--- src/rtl/bus_pkg.sv ---
// Shared tick-slot boundaries, Pi FSM state encoding and output bundle for bus_arbiter.
package bus_pkg;

  localparam int unsigned TICK_W = 4;

  localparam logic [TICK_W-1:0] TICK_LAST    = TICK_W'(15);
  localparam logic [TICK_W-1:0] PI_FIRST     = TICK_W'(0);
  localparam logic [TICK_W-1:0] PI_LAST      = TICK_W'(3);
  localparam logic [TICK_W-1:0] PI_STB_FIRST = TICK_W'(1);
  localparam logic [TICK_W-1:0] PI_STB_LAST  = TICK_W'(2);
  localparam logic [TICK_W-1:0] VID_FIRST    = TICK_W'(4);
  localparam logic [TICK_W-1:0] VID_LAST     = TICK_W'(7);
  localparam logic [TICK_W-1:0] VRAM_TICK    = TICK_W'(5);
  localparam logic [TICK_W-1:0] VROM_TICK    = TICK_W'(7);
  localparam logic [TICK_W-1:0] CPU_FIRST    = TICK_W'(8);
  localparam logic [TICK_W-1:0] PHI2_FIRST   = TICK_W'(10);

  typedef enum logic [1:0] {
    IDLE   = 2'd0,
    ARMED  = 2'd1,
    ACCESS = 2'd2,
    DONE   = 2'd3
  } pi_state_e;

  typedef struct packed {
    logic clk8;
    logic pi_select;
    logic pi_read;
    logic pi_write;
    logic pi_done;
    logic video_select;
    logic video_ram_strobe;
    logic video_rom_strobe;
    logic cpu_select;
    logic phi2;
  } bus_out_t;

  localparam bus_out_t OUT_RESET = '{clk8: 1'b1, default: 1'b0};

  function automatic logic tick_in(input logic [TICK_W-1:0] t,
                                   input logic [TICK_W-1:0] lo,
                                   input logic [TICK_W-1:0] hi);
    return (t >= lo) && (t <= hi);
  endfunction

endpackage

--- src/rtl/sync_ff2.sv ---
// Two-flop synchronizer for a level crossing into the clk16 domain.
module sync_ff2 (
  input  logic clk16,
  input  logic res_b,
  input  logic d,
  output logic q
);

  logic meta_q, meta_d;
  logic sync_q, sync_d;

  always_comb begin
    meta_d = d;
    sync_d = meta_q;
  end

  always_ff @(posedge clk16 or negedge res_b) begin
    if (!res_b) begin
      meta_q <= 1'b0;
      sync_q <= 1'b0;
    end else begin
      meta_q <= meta_d;
      sync_q <= sync_d;
    end
  end

  assign q = sync_q;

endmodule

--- src/rtl/bus_arbiter.sv ---
// 16-tick bus cycle arbiter: fixed Pi / video / CPU slots plus a Pi request handshake FSM.
// Every port is a flop loaded from the decode of the next tick and next FSM state.
module bus_arbiter
  import bus_pkg::*;
(
  input  logic clk16,
  input  logic res_b,
  input  logic pi_pending,
  input  logic pi_rw_b,
  output logic clk8,
  output logic pi_select,
  output logic pi_read,
  output logic pi_write,
  output logic pi_done,
  output logic video_select,
  output logic video_ram_strobe,
  output logic video_rom_strobe,
  output logic cpu_select,
  output logic phi2
);

  logic [TICK_W-1:0] tick_q, tick_d;
  logic              run_q, run_d;
  pi_state_e         state_q, state_d;
  logic              rw_q, rw_d;
  bus_out_t          out_q, out_d;
  logic              pend_s;
  logic              strobe_slot;

  sync_ff2 u_sync (
    .clk16 (clk16),
    .res_b (res_b),
    .d     (pi_pending),
    .q     (pend_s)
  );

  // First edge after reset presents tick 0; counting starts on the next one.
  always_comb begin
    run_d  = 1'b1;
    tick_d = run_q ? tick_q + TICK_W'(1) : '0;
  end

  always_comb begin
    state_d = state_q;
    rw_d    = rw_q;
    case (state_q)
      IDLE:    if (pend_s) state_d = (tick_q == TICK_LAST) ? ACCESS : ARMED;
      ARMED:   if (!pend_s) state_d = IDLE;
               else if (tick_q == TICK_LAST) state_d = ACCESS;
      ACCESS:  if (tick_q == PI_LAST) state_d = DONE;
      DONE:    if (!pend_s) state_d = IDLE;
      default: state_d = IDLE;
    endcase
    // Direction is captured once, as the access slot begins.
    if ((state_d == ACCESS) && (state_q != ACCESS)) rw_d = pi_rw_b;
  end

  always_comb begin
    out_d                  = '0;
    strobe_slot            = (state_d == ACCESS) && tick_in(tick_d, PI_STB_FIRST, PI_STB_LAST);
    out_d.clk8             = ~tick_d[0];
    out_d.pi_select        = tick_in(tick_d, PI_FIRST, PI_LAST);
    out_d.pi_read          = strobe_slot & rw_d;
    out_d.pi_write         = strobe_slot & ~rw_d;
    out_d.pi_done          = (state_d == DONE);
    out_d.video_select     = tick_in(tick_d, VID_FIRST, VID_LAST);
    out_d.video_ram_strobe = (tick_d == VRAM_TICK);
    out_d.video_rom_strobe = (tick_d == VROM_TICK);
    out_d.cpu_select       = (tick_d >= CPU_FIRST);
    out_d.phi2             = (tick_d >= PHI2_FIRST);
  end

  always_ff @(posedge clk16 or negedge res_b) begin
    if (!res_b) begin
      tick_q  <= '0;
      run_q   <= 1'b0;
      state_q <= IDLE;
      rw_q    <= 1'b1;
      out_q   <= OUT_RESET;
    end else begin
      tick_q  <= tick_d;
      run_q   <= run_d;
      state_q <= state_d;
      rw_q    <= rw_d;
      out_q   <= out_d;
    end
  end

  assign clk8             = out_q.clk8;
  assign pi_select        = out_q.pi_select;
  assign pi_read          = out_q.pi_read;
  assign pi_write         = out_q.pi_write;
  assign pi_done          = out_q.pi_done;
  assign video_select     = out_q.video_select;
  assign video_ram_strobe = out_q.video_ram_strobe;
  assign video_rom_strobe = out_q.video_rom_strobe;
  assign cpu_select       = out_q.cpu_select;
  assign phi2             = out_q.phi2;

endmodule

--- config.mk ---
export PLATFORM = asap7
export DESIGN_NAME = bus_arbiter
export DESIGN_NICKNAME = d
export VERILOG_FILES = /design/src/rtl/bus_pkg.sv /design/src/rtl/sync_ff2.sv /design/src/rtl/bus_arbiter.sv
export SDC_FILE = /design/constraint.sdc
export NUM_CORES = 1
export LEC_CHECK = 0
export ABC_CLOCK_PERIOD_IN_PS = 170
export BUFFER_PORTS_ARGS = -buffer_cell BUFx2_ASAP7_75t_R
export CAP_MARGIN = 10
export CORE_MARGIN = 1
export CORE_UTILIZATION = 25
export CORNER = BC
export CTS_BUF_LIST = BUFx8_ASAP7_75t_R
export CTS_CLUSTER_DIAMETER = 10
export DETAILED_ROUTE_END_ITERATION = 10
export PLACE_DENSITY = 0.43
export SLEW_MARGIN = 0
export SYNTH_ARGS = -nofsm -noshare
export SYNTH_HDL_FRONTEND = slang
export SYNTH_SLANG_ARGS = --single-unit
--- constraint.sdc ---
# times in ps, capacitances in fF
create_clock -name clk16 -period 170 [get_ports clk16]
set_input_delay 34 -clock clk16 [delete_from_list [all_inputs] [get_ports clk16]]
set_output_delay 34 -clock clk16 [all_outputs]
set_load 2 [all_outputs]
Word-level counts from Yosys, hierarchy flattened

Index checks and enable logic that the tools add are counted.

Flip-flop bits (word level): 20
Input bits: 4
Word-level logic and storage cells: 52

Add/subtract/negate cells: 1
Magnitude comparators: 7
Equal/unequal tests: 10
Multiplexer cells: 9
Bitwise logic cells: 4
Reductions and logical operators: 5

Operator list:

| operator                                                                             | count |
|---|---|
| 2-bit 2-to-1 mux                                                                     | 6 |
| 2-bit equality test (second input constant)                                          | 4 |
| 4-bit by 3-bit equality test with 1-bit output (second input constant)               | 2 |
| 4-bit greater-or-equal comparator (second input constant)                            | 2 |
| 4-bit by 2-bit <= comparator with 1-bit output (second input constant)               | 2 |
| 2-bit one-hot mux with 4 select lines                                                | 1 |
| 4-bit by 1-bit adder with 4-bit output (second input constant)                       | 1 |
| 4-bit by 2-bit equality test with 1-bit output (second input constant)               | 1 |
| 4-bit equality test (second input constant)                                          | 1 |
| 4-bit by 1-bit greater-or-equal comparator with 1-bit output (second input constant) | 1 |
| 4-bit by 3-bit greater-or-equal comparator with 1-bit output (second input constant) | 1 |
| 4-bit by 3-bit <= comparator with 1-bit output (second input constant)               | 1 |
| 1-bit logical AND                                                                    | 4 |
| 4-bit 2-to-1 mux                                                                     | 1 |
| 1-bit AND                                                                            | 2 |
| 2-bit by 1-bit equality test with 1-bit output (second input constant)               | 1 |
| 2-bit logical NOT                                                                    | 1 |
| 2-bit != test (second input constant)                                                | 1 |
| 1-bit inverter                                                                       | 2 |
| 1-bit 2-to-1 mux                                                                     | 1 |

Depth between registers and ports, before layout

Gate-level depths: netlist of the first run.

Depth after elaboration: 9
Depth in mapped cells: 5
Gate-level depth less buffers: 3

Modules after synthesis

Synthesis of the first run repeated with hierarchy kept, for this count alone.

Cell total of the unflattened synthesis: 77
Area total of the unflattened synthesis: 12.306 sq um

By module, submodules not included:

| module      | instances | cells an instance | area each (sq um) | sequential area each (sq um) |
|---|---|---|---|---|
| bus_arbiter | 1         | 72                | 11.358            | 6.444 |
| sync_ff2    | 1         | 5                 | 0.948             | 0.758 |

Worst setup path after synthesis of the first run

Ideal clock, no wire load.

Path type: register to register
Start: reg tick_q[1]
End: reg rw_q
Setup time: 15.1 ps
Arrival: 136.6 ps
Required time: 154.9 ps
Setup slack: 18.3 ps
Stages on the path, launching flop included: 5
Buffers on the path: 1
Clock period less this slack: 151.7 ps
Cell sequence: DFFASRHQNx1 > BUFx6f > OR4x2 > OR3x1 > AOI21x1

Cells in the longest elaborated chain, start to end: 7

Ends and longest elaborated chain:

| element                                   | line                                 | RTL |
|---|---|---|
| from (decl)                               | bus_arbiter.sv:22                    | `logic [TICK_W-1:0] tick_q, tick_d;` |
| from (signal assigned)                    | bus_arbiter.sv:81                    | `tick_q <= tick_d;` |
| 4-bit equality test                       | bus_arbiter.sv:47, bus_arbiter.sv:49 |  |
| 2-bit 2-to-1 mux (on tied branches)       | bus_arbiter.sv:49, bus_arbiter.sv:47 |  |
| 2-bit 2-to-1 mux (on tied branches)       | bus_arbiter.sv:48, bus_arbiter.sv:47 |  |
| 2-bit one-hot mux with 4 select lines (*) | bus_arbiter.sv:46                    | `case (state_q)` |
| 2-bit equality test (*)                   | bus_arbiter.sv:55                    | `if ((state_d == ACCESS) && (state_q != ACCESS)) rw_d = pi_rw_b;` |
| 1-bit logical AND (*)                     | bus_arbiter.sv:55                    |  |
| 1-bit 2-to-1 mux (*)                      | bus_arbiter.sv:55                    |  |
| named net rw_d                            | bus_arbiter.sv:25                    | `logic rw_q, rw_d;` |
| to (signal assigned)                      | bus_arbiter.sv:84                    | `rw_q <= rw_d;` |
| to (decl)                                 | bus_arbiter.sv:25                    |  |

The timed path passes the listed nets; every way through them passes the cells marked *.

Worst setup path in the final report of the first run

Start: reg tick_q[2]
End: reg rw_q

Same word-level chain as after synthesis.

==> results of run 1 <==
## metal layers
metal  GRT usage  routed length, microns  vias up
M1             -                       -      301
M2        0.0672                      77      414
M3        0.0626                      99       25
M4        0.0135                      10        9
M5        0.0174                       6        0
M6             0                       0        0
M7             0                       0        -
## through the flow
step | hold slack (ps) | power, uW | cell area [sq um] | utilization | worst slack, ps
4_1_cts | 8.60 | 306 | 16.0 | 0.341 | 13.9
3_3_place_gp | 31.4 | 168 | 15.4 | 0.327 | 17.0
5_1_grt | 9.91 | 313 | 16.0 | 0.341 | 11.6
2_1_floorplan | 8.21 | 160 | 13.2 | - | 18.3
3_5_place_dp | 31.9 | 168 | 15.4 | 0.327 | 15.1
6_report | 8.16 | 304 | 16.0 | 0.341 | 12.9
## cells by family (layout without fill, tap and decap cells)
| family | Yosys count | after routing |
|---|---|---|
| other | 1 | 20 |
| DFF | 19 | 19 |
| and+or+nand+nor | 27 | 27 |
| xor gates and xnor gates | 1 | 1 |
| buffers and inverters | 25 | 41 |
| AOI/OAI and AO/OA | 8 | 8 |
## state kept, by name, indices dropped and copies added, names as in the netlist
register,cells
clk8,1
phi2,1
pi_done,1
pi_read,1
pi_select,1
pi_write,1
run_q,1
rw_q,1
state_q,2
tick_q,4
u_sync.meta_q,1
u_sync.q,1
video_ram_strobe,1
video_rom_strobe,1
video_select,1
## layout make-up
type,count,share of cell area
Clock buffer,3,0.0328
Tie cell,20,0.0546
Tap cell,50,0.0910
Sequential cell,19,0.450
Clock inverter,1,0.00364
Multi-Input combinational cell,36,0.230
Timing Repair Buffer,17,0.0837
Inverter,20,0.0546
## worst max-delay path, cell delays in order (launching register included)
cell and delay, ps:
DFFASRHQNx1 64, OR4x2 46, OR3x1 24, AOI21x1 9
## worst max-delay path by stage
stage               from  endpoint  slack [ps]  cells after the start
4_1_cts        tick_q[2]      rw_q          14                      3
3_5_place_dp   tick_q[2]      rw_q          15                      3
3_3_place_gp   tick_q[2]      rw_q          17                      3
2_1_floorplan  tick_q[1]      rw_q          18                      4
6_report       tick_q[2]      rw_q          13                      3
5_1_grt        tick_q[2]      rw_q          12                      3
## Yosys cell counts
cell | instances | area [sq um]
AO21x1 | 2 | 0.175
INVx1 | 20 | 0.875
BUFx4f | 1 | 0.117
NAND2x1 | 4 | 0.350
OR3x1 | 2 | 0.175
TIEHIx1 | 1 | 0.0437
AND4x1 | 1 | 0.102
OR5x1 | 1 | 0.117
OA21x2 | 2 | 0.204
BUFx3 | 2 | 0.175
OAI21x1 | 3 | 0.350
OR3x4 | 1 | 0.131
BUFx6f | 2 | 0.292
AND3x1 | 5 | 0.437
OR4x2 | 1 | 0.117
AND5x1 | 1 | 0.117
DFFASRHQNx1 | 19 | 7.20
AND4x2 | 3 | 0.350
OR4x1 | 1 | 0.102
XOR2x2 | 1 | 0.160
NOR2x1 | 2 | 0.175
NOR3x1 | 1 | 0.160
AND2x2 | 4 | 0.350
AOI21x1 | 1 | 0.117
## what timing repair did
action | in CTS | in global routing
gates resized for setup | 0 | 0
hold buffers | 1 | 0
endpoints found under the hold margin | 1 | 0
## power breakdown
part	switching [uW]	total, uW	internal, uW
Clock	56.1	138	81.9
Combinational	21.4	38.8	17.4
Sequential	6.48	127	121
Total	84.0	304	220
==> key figures, run 1 <==
Route
  • Post-DRT Antenna Nets: 0
  • Total number of vias: 749
  • WL/cell: ~1.2 microns
  • DRC violations left: 0
  • Drt initial violations: 16
  • Vias per cell: around 4.5
  • Post-Route WL: 193 microns
  • TritonRoute pass-1 iters: 2

Logic synthesis
  • Main combinational cell family by area after synthesis: simple AND/OR/NAND/NOR gates
  • Post-synthesis simple-gate area fraction: 0.216
  • Xor-xnor portion of the synthesized cell area: 0.0129
  • Synth Area per Inst: 0.153 sq um
  • Sequential element share of the synthesized area: 0.581
  • Post-synthesis instance area: ~12 sq um
  • Post-synthesis compound-gate area fraction: 0.0682
  • Adder-cell share of the synthesized area: 0
  • Synthesized flop and latch total: 19
  • Synth Warn #: 1
  • Synth Instances: 81
  • Count of cell types in the netlist: 24

Cells and area
  • Fin nets: roughly 120
  • # fillers: 230
  • P&R area growth vs syn: 29.3%
  • Area of the multi-input gates: 3.69 sq um
  • Flip-flop and latch area: 7.20 sq um
  • Fin cells: between 150 and 200
  • Commonest cells after routing, fill and taps aside: INVx1, TIEHIx1, DFFASRHQNx1
  • Layout cell share with drive strength beyond 1: 0.284
  • Antenna cells: 0

Placement
  • HPWL Detailed: 147 microns
  • Cells after DPL: 161
  • # port buffers: 13
  • RePlAce Congestion: 0.484

Run
  • MaxCap Viol Count: 0

Floorplanning
  • Die Ht: about 9 microns
  • # IOs: 14
  • Rows: 25
  • Width of the chip: about 9 microns
  • Core ar.: 47.0 sq um
  • Initial core utilization: 0.264
  • Die Footprint: 81.7 sq um

Run status
  • Status: finished clean

CTS
  • Clock Sink Count: 19
  • TritonCTS clock tree: built
  • Clk Latency, worst-skew pair: 34 ps
  • Setup Buffers After CTS: 0
  • Root buffer cell: BUFx8
  • Num CTS Buffers: 3
  • H-tree depth: 1
  • Clock transition at path regs: roughly 12 ps
  • Max Root-Sink Buffers: 2

STA
  • Slew Limit Headroom: 0.797
  • Slew Limit Fails: 0
  • Tcrit/Tclk final: 0.924
  • F_max: 6370 MHz
  • Post-layout min period: 157 ps
  • RSZ-0062 raised after global routing: false
  • Worst slew pin tran: 65.0 ps
  • Setup total negative slack: 0 ps
  • Final setup viols: 0
  • Worst clock skew: 1.45 ps
  • Final Hold Fails: 0

GRT
  • Vias in the first global route: 727
  • First-pass GRT wire length: 318 microns
  • Gr usage total: 0.0327
  • Pin count of the biggest net entering global routing: 20
  • GRT overflow: 0

Pwr
  • P_leak: 0.00701 uW
  • Pwr/cell area: 19,000 mW/mm^2
  • Maximum vdd drop: 0.00354 V

Setup path
  • Worst reg2reg path startpoint: tick_q[2]
  • Critical Path End Type: flop
  • Worst setup SP type: flop
  • Crit Path Category: flop to flop
  • WP data required: 190 ps
  • Crit path max fanout: 8
  • Cell count of the worst reg-to-reg path: 3
  • Crit path DAT: 178 ps
  • Reg2reg end: rw_q
  • R2R Setup Slk: 13 ps

Hold path
  • Hold crit path type: primary input to async pin
No activity file was read; power rests on OpenSTA's default activity.
==> run 2: changes to the inputs <==
--- a/config.mk
+++ b/config.mk
@@ -11,11 +11,13 @@
 export CORE_MARGIN = 1
 export CORE_UTILIZATION = 25
 export CORNER = BC
-export CTS_BUF_LIST = BUFx8_ASAP7_75t_R
+export CTS_BUF_LIST = BUFx2_ASAP7_75t_R BUFx4_ASAP7_75t_R BUFx8_ASAP7_75t_R
 export CTS_CLUSTER_DIAMETER = 10
 export DETAILED_ROUTE_END_ITERATION = 10
 export PLACE_DENSITY = 0.43
 export SLEW_MARGIN = 0
 export SYNTH_ARGS = -nofsm -noshare
 export SYNTH_HDL_FRONTEND = slang
+export SYNTH_HIERARCHICAL = 1
+export SYNTH_MINIMUM_KEEP_SIZE = 0
 export SYNTH_SLANG_ARGS = --single-unit
==> run 2 against run 1 <==
Setup slack got worse by 4.6 ps; sequential power fell by 5%; wire length fell by 7.8%; sequential share of layout area rose by 0.41 points; clock skew rose by 1.9 ps; clock power fell by 42%; via count fell by 3.1%; non-clock buffer count rose by 4; final area fell by 0.91%; core utilization fell by 0.31 points; hold slack got worse by 4.6 ps; fmax fell by 2.9%; critical path type is now flop to primary output.
==> key figures, run 2 <==
STA
  • Post-layout min period: 162 ps
  • Slew Limit Fails: 0
  • Final Hold Fails: 0
  • Setup total negative slack: 0 ps
  • Worst slew pin tran: 62.9 ps
  • Final setup viols: 0
  • F_max: 6180 MHz
  • Slew Limit Headroom: 0.803
  • Worst clock skew: around 3.4 ps
  • RSZ-0062 raised after global routing: false
  • Tcrit/Tclk final: 0.951

Route
  • DRC violations left: 0
  • WL/cell: approximately 1.1 microns
  • Drt initial violations: 23
  • Vias per cell: about 4.4
  • Post-Route WL: 178 microns
  • TritonRoute pass-1 iters: 2
  • Total number of vias: 726
  • Post-DRT Antenna Nets: 0

Cells and area
  • P&R area growth vs syn: 29.0%
  • Commonest cells after routing, fill and taps aside: TIEHIx1, DFFASRHQNx1, BUFx2
  • Layout cell share with drive strength beyond 1: 0.383
  • Commonest non-fill, non-tap cell in the layout: TIEHIx1
  • Design Area, Final: approximately 16 sq um
  • Fin cells: 165
  • Fin nets: 120
  • Most flops, register: tick_q
  • Antenna cells: 0
  • Max reg flops: 4
  • Biggest registers after layout: tick_q (4), state_q (2)

Setup path
  • Worst setup SP type: flop
  • Slowest CP cell: DFFASRHQNx1
  • Crit path DAT: roughly 130 ps
  • Crit path cell chain: BUFx3, INVx1, BUFx2
  • Worst path depth: 3
  • WP data required: 136 ps
  • Cell count of the worst reg-to-reg path: 4
  • Buf/Inv on CP: 3
  • Crit path max fanout: 6
  • Crit Path Category: flop to primary output
  • Critical Path End Type: primary output
  • CP delay by family, top: flip-flops
  • Slowest stage delay, CP: between 50 and 60 ps

CTS
  • Clock transition at path regs: between 20 and 30 ps
  • Clock Sink Count: 19
  • H-tree depth: 1
  • Num CTS Buffers: 3
  • CTS resizes: 0
  • Root buffer cell: BUFx2
  • Max Root-Sink Buffers: 2
  • TritonCTS clock tree: built
  • Clk Latency, worst-skew pair: between 30 and 40 ps

Logic synthesis
  • Yosys top cell by area: DFFASRHQNx1
  • Synthesized flop and latch total: 19
  • Synth Instances: 77
  • Synth Warn #: 33
  • Yosys top cell area share: 0.585
  • Dominant cells by area after synthesis: DFFASRHQNx1, INVx1, AND2x2
  • Post-synth top flop: DFFASRHQNx1
  • Sequential element share of the synthesized area: 0.585
  • Synth Area per Inst: 0.160 sq um
  • Asr flop ratio synth: 1.00
  • Most common cell in the netlist: DFFASRHQNx1
  • Post-synthesis instance area: 12.3 sq um
  • Post-synth top cells: DFFASRHQNx1, INVx1, AND2x2
  • Count of cell types in the netlist: 28

Run
  • MaxCap Viol Count: 0

GRT
  • First-pass GRT wire length: slightly above 300 microns
  • Gr usage total: 0.0307
  • GRT overflow: 0
  • Vias in the first global route: 687
  • Pin count of the biggest net entering global routing: 20

Pwr
  • Pwr/cell area: roughly 15,000 mW/mm^2
  • Maximum vdd drop: 0.00258 V
  • P_leak: 0.00696 uW
  • Power, Total: around 240 uW

Hold path
  • Hold crit path type: primary input to async pin

Placement
  • # port buffers: 13
  • Cells after DPL: 158
  • RePlAce Congestion: 0.484
  • Dpl cell area: ~15 sq um
  • HPWL Detailed: ~140 microns

Floorplanning
  • Initial core utilization: 0.262
  • Core ar.: about 47 sq um
  • Die Ht: ~9 microns
  • Rows: 25
  • # IOs: 14
  • Width of the chip: 9.02 microns
  • Die Footprint: 81.3 sq um

Run status
  • Status: finished clean
-- run 2: path summary, 6_finish.rpt --
path	from	end	slack, ps
setup / recovery	tick_q[3]	cpu_select	8
hold / removal	res_b	pi_done	4
setup reg to reg	tick_q[3]	pi_write	13
hold reg to reg	u_sync/meta_q	u_sync/q	35
max in group asynchronous	res_b	clk8	133
min in group clk16	pi_pending	u_sync/meta_q	7
-- run 2: logic make-up (layout without fill, tap and decap cells) --
kind of cell	count (synthesis)	count (layout)	synth area share
buffers and inverters	23	43	0.116
AND/OR/NAND/NOR	20	20	0.160
flip-flops	19	19	0.585
AO/OA/AOI/OAI	12	12	0.118
other	2	20	0.00711
XOR/XNOR	1	1	0.0130
-- run 2: timing repair --
item / 4_1_cts / 5_1_grt
hold buffers: 1 / 0
setup endpoints to repair: 0 / 1
endpoints found under the hold margin: 1 / 0
setup buffers: 0 / 2
-- run 2: power by group --
group / leakage, uW / switching (uW) / total [uW] / internal (uW)
clock: 0.000163 / 54.0 / 80.0 / 26.0
combinational: 0.00475 / 22.9 / 39.8 / 16.9
sequential: 0.00205 / 4.27 / 121 / 117
total: 0.00696 / 81.1 / 241 / 159
-- run 2: through the flow --
| step | setup slack [ps] | hold WS (ps) | utilization |
|---|---|---|---|
| 6_report | 8.30 | 3.57 | 0.338 |
| 5_1_grt | 3.99 | 2.77 | 0.338 |
| 4_1_cts | 2.96 | 3.59 | 0.334 |
| 3_5_place_dp | 22.3 | 34.6 | 0.327 |
| 3_3_place_gp | 23.9 | 34.4 | 0.327 |
| 2_1_floorplan | 22.0 | 8.21 | - |
-- run 2: final cells by class --
type	instances	area [sq um]
inverter	18	0.846
sequential	19	7.20
clock buffer	3	0.219
multi-input combinational	33	3.59
tap	50	1.46
timing repair buffer	21	1.63
tie	20	0.875
clock inverter	1	0.0583
fill	244	31.1
-- run 2: worst register-to-register path, delay by kind of cell, from the launching register on --
kind | cells | stage delay (ps)
flip-flops | 1 | 50
AO/OA/AOI/OAI | 1 | 9
buffers and inverters | 1 | 18
AND/OR/NAND/NOR | 2 | 66
-- run 2: layer usage --
metal / wire length [microns] / share of wire / global-route usage
M2: 76 / 0.43 / 0.0644
M3: 84 / 0.47 / 0.0602
M4: 13 / 0.073 / 0.0146
M5: 3 / 0.017 / 0.0115
M6: 0 / 0 / 0
M7: 0 / 0 / 0
==> run 3: changes to the inputs <==
--- a/config.mk
+++ b/config.mk
@@ -5,6 +5,7 @@
 export SDC_FILE = /design/constraint.sdc
 export NUM_CORES = 1
 export LEC_CHECK = 0
+export ABC_AREA = 1
 export ABC_CLOCK_PERIOD_IN_PS = 170
 export BUFFER_PORTS_ARGS = -buffer_cell BUFx2_ASAP7_75t_R
 export CAP_MARGIN = 10
==> run 3 against run 2 <==
Count of clock-buffer cells in the layout is the same; total power shrank 0.34%; highest routed layer unchanged; die area grew 6.5%; critical path type unchanged; register-to-register slack lost 6 ps; setup slack lost 2.0 ps.
==> key figures, run 3 <==
Run status
  • Status: finished clean

GRT
  • Vias in the first global route: roughly 760
  • First-pass GRT wire length: between 300 and 400 microns
  • Gr usage total: 0.0297
  • GRT overflow: 0
  • Pin count of the biggest net entering global routing: 20

Logic synthesis
  • Post-synth top cells: INVx1, DFFASRHQNx1, NAND2x1
  • Post-synthesis compound-gate area fraction: 0.146
  • Synth Area per Inst: around 0.15 sq um
  • Sequential element share of the synthesized area: 0.540
  • Synthesized flop and latch total: 19
  • Post-synthesis instance area: 13.3 sq um
  • Main combinational cell family by area after synthesis: simple AND/OR/NAND/NOR gates
  • Adder-cell share of the synthesized area: 0
  • Synth Instances: 91
  • Count of cell types in the netlist: 20
  • Synth Warn #: 33
  • Most common cell in the netlist: INVx1
  • Yosys top cell area share: 0.540
  • Xor-xnor portion of the synthesized cell area: 0
  • Yosys top cell by area: DFFASRHQNx1
  • Post-synthesis simple-gate area fraction: 0.192
  • Post-synth top flop: DFFASRHQNx1
  • Dominant cells by area after synthesis: DFFASRHQNx1, INVx1, NAND2x1
  • Asr flop ratio synth: 1.00

Setup path
  • Crit Path Category: flop to primary output
  • Worst setup SP type: flop
  • Critical Path End Type: primary output
  • Crit path DAT: around 130 ps
  • WP data required: between 100 and 150 ps
  • Crit path max fanout: 3

Cells and area
  • Biggest registers after layout: tick_q (4), state_q (2)
  • Commonest cells after routing, fill and taps aside: INVx1, TIEHIx1, DFFASRHQNx1
  • Fin cells: 183
  • Max reg flops: 4
  • Fin nets: 136
  • Antenna cells: 0
  • Layout cell share with drive strength beyond 1: 0.275
  • P&R area growth vs syn: 28.8%
  • Commonest non-fill, non-tap cell in the layout: INVx1
  • Most flops, register: tick_q

STA
  • Final setup viols: 0
  • Setup total negative slack: 0 ps
  • Worst slew pin tran: 63.7 ps
  • Worst Hold Margin: 4.17 ps
  • Slew Limit Fails: 0
  • Worst clock skew: 3.63 ps
  • Tcrit/Tclk final: 0.963
  • RSZ-0062 raised after global routing: true
  • Final Hold Fails: 0
  • F_max: a little over 6000 MHz
  • Post-layout min period: 164 ps
  • Worst Slack Setup Final: 6.28 ps
  • Slew Limit Headroom: 0.801

Placement
  • # port buffers: 13
  • HPWL Detailed: ~150 microns
  • Cells after DPL: ~180
  • Worst slack, placed: 10.9 ps
  • RePlAce Congestion: 0.482

Route
  • Post-DRT Antenna Nets: 0
  • Vias per cell: 4.21
  • Post-Route WL: 182 microns
  • DRC violations left: 0
  • WL/cell: a little under 1 microns
  • Drt initial violations: 27
  • TritonRoute pass-1 iters: 2
  • Total number of vias: 770

Pwr
  • Power, Total: 240 uW
  • Pwr/cell area: 13,900 mW/mm^2
  • P_leak: roughly 0.0077 uW
  • Maximum vdd drop: 0.00243 V

Floorplanning
  • Initial core utilization: 0.263
  • # IOs: 14
  • Die Footprint: 86.6 sq um
  • Width of the chip: 9.30 microns
  • Rows: 26
  • Core ar.: just over 50 sq um
  • Die Ht: 9.30 microns

CTS
  • H-tree depth: 1
  • Clock Sink Count: 19
  • Clk Latency, worst-skew pair: 35 ps
  • TritonCTS clock tree: built
  • Clock transition at path regs: 26 ps
  • Max Root-Sink Buffers: 2
  • Root buffer cell: BUFx2
  • Num CTS Buffers: 3

Run
  • MaxCap Viol Count: 0

Hold path
  • Hold crit path type: primary input to async pin
[run 3: cell count changes in the layout (fill, tap and decap cells not counted), sizes merged, moves of 3 or more]
cell	before	now
AND2	6	2
AOI21	1	6
INV	19	28
OAI21	2	5
NAND2	3	12
NOR2	2	5
[run 3: where the power goes]
| part | internal [uW] | leakage [uW] | switching [uW] |
|---|---|---|---|
| Clock | 26.0 | 0.000163 | 54.0 |
| Sequential | 119 | 0.00208 | 4.84 |
| Combinational | 12.8 | 0.00541 | 23.6 |
| Total | 157 | 0.00766 | 82.4 |
[run 3: worst paths after layout]
kind / cells past startpoint / endpoint / slack (ps) / startpoint
worst min register to register: 1 / u_sync/q / 35 / u_sync/meta_q
worst max-delay path: 3 / cpu_select / 6 / tick_q[3]
max in group asynchronous: 1 / rw_q / 132 / res_b
min in group clk16: 2 / u_sync/meta_q / 7 / pi_pending
worst max register to register: 7 / pi_read / 7 / tick_q[2]
worst min-delay path: 1 / u_sync/q / 4 / res_b
[run 3: area by class of cell]
| cell class | count | area [sq um] |
|---|---|---|
| timing repair buffer | 20 | 1.56 |
| tie | 20 | 0.875 |
| sequential | 19 | 7.20 |
| fill | 266 | 33.6 |
| clock buffer | 3 | 0.219 |
| multi-input combinational | 41 | 4.52 |
| tap | 52 | 1.52 |
| clock inverter | 1 | 0.0583 |
| inverter | 27 | 1.24 |
[run 3: cell families (layout without fill, tap and decap cells)]
logic type,after synthesis,count (layout)
buffers and inverters,29,51
AND/OR/NAND/NOR,24,24
flip-flops,19,19
AO/OA/AOI/OAI,17,17
other,2,20
[run 3: stage by stage]
step | util | instance area (sq um)
3_5_place_dp | 0.330 | 16.7
4_1_cts | 0.336 | 17.1
6_report | 0.338 | 17.2
3_3_place_gp | 0.330 | 16.7
5_1_grt | 0.338 | 17.2
2_1_floorplan | - | 14.1
[run 3: timing repair]
action,CTS,global route
hold buffers,1,0
setup buffers,0,1
gates resized for setup,0,1
endpoints found under the hold margin,1,0
endpoints found under the setup margin,0,2
[run 3: routing by layer]
layer / wire, microns / GRT usage / share of wire / up-vias
M1: - / - / - / 326
M2: 69 / 0.0579 / 0.38 / 411
M3: 90 / 0.0575 / 0.49 / 21
M4: 14 / 0.0155 / 0.077 / 12
M5: 8 / 0.0147 / 0.044 / 0
M6: 0 / 0 / 0 / 0
M7: 0 / 0 / 0 / -
[run 3: critical path, cell delays in order, from the launching register on]
cell	delay, ps
DFFASRHQNx1	53
BUFx3	19
INVx1	8
BUFx3	15
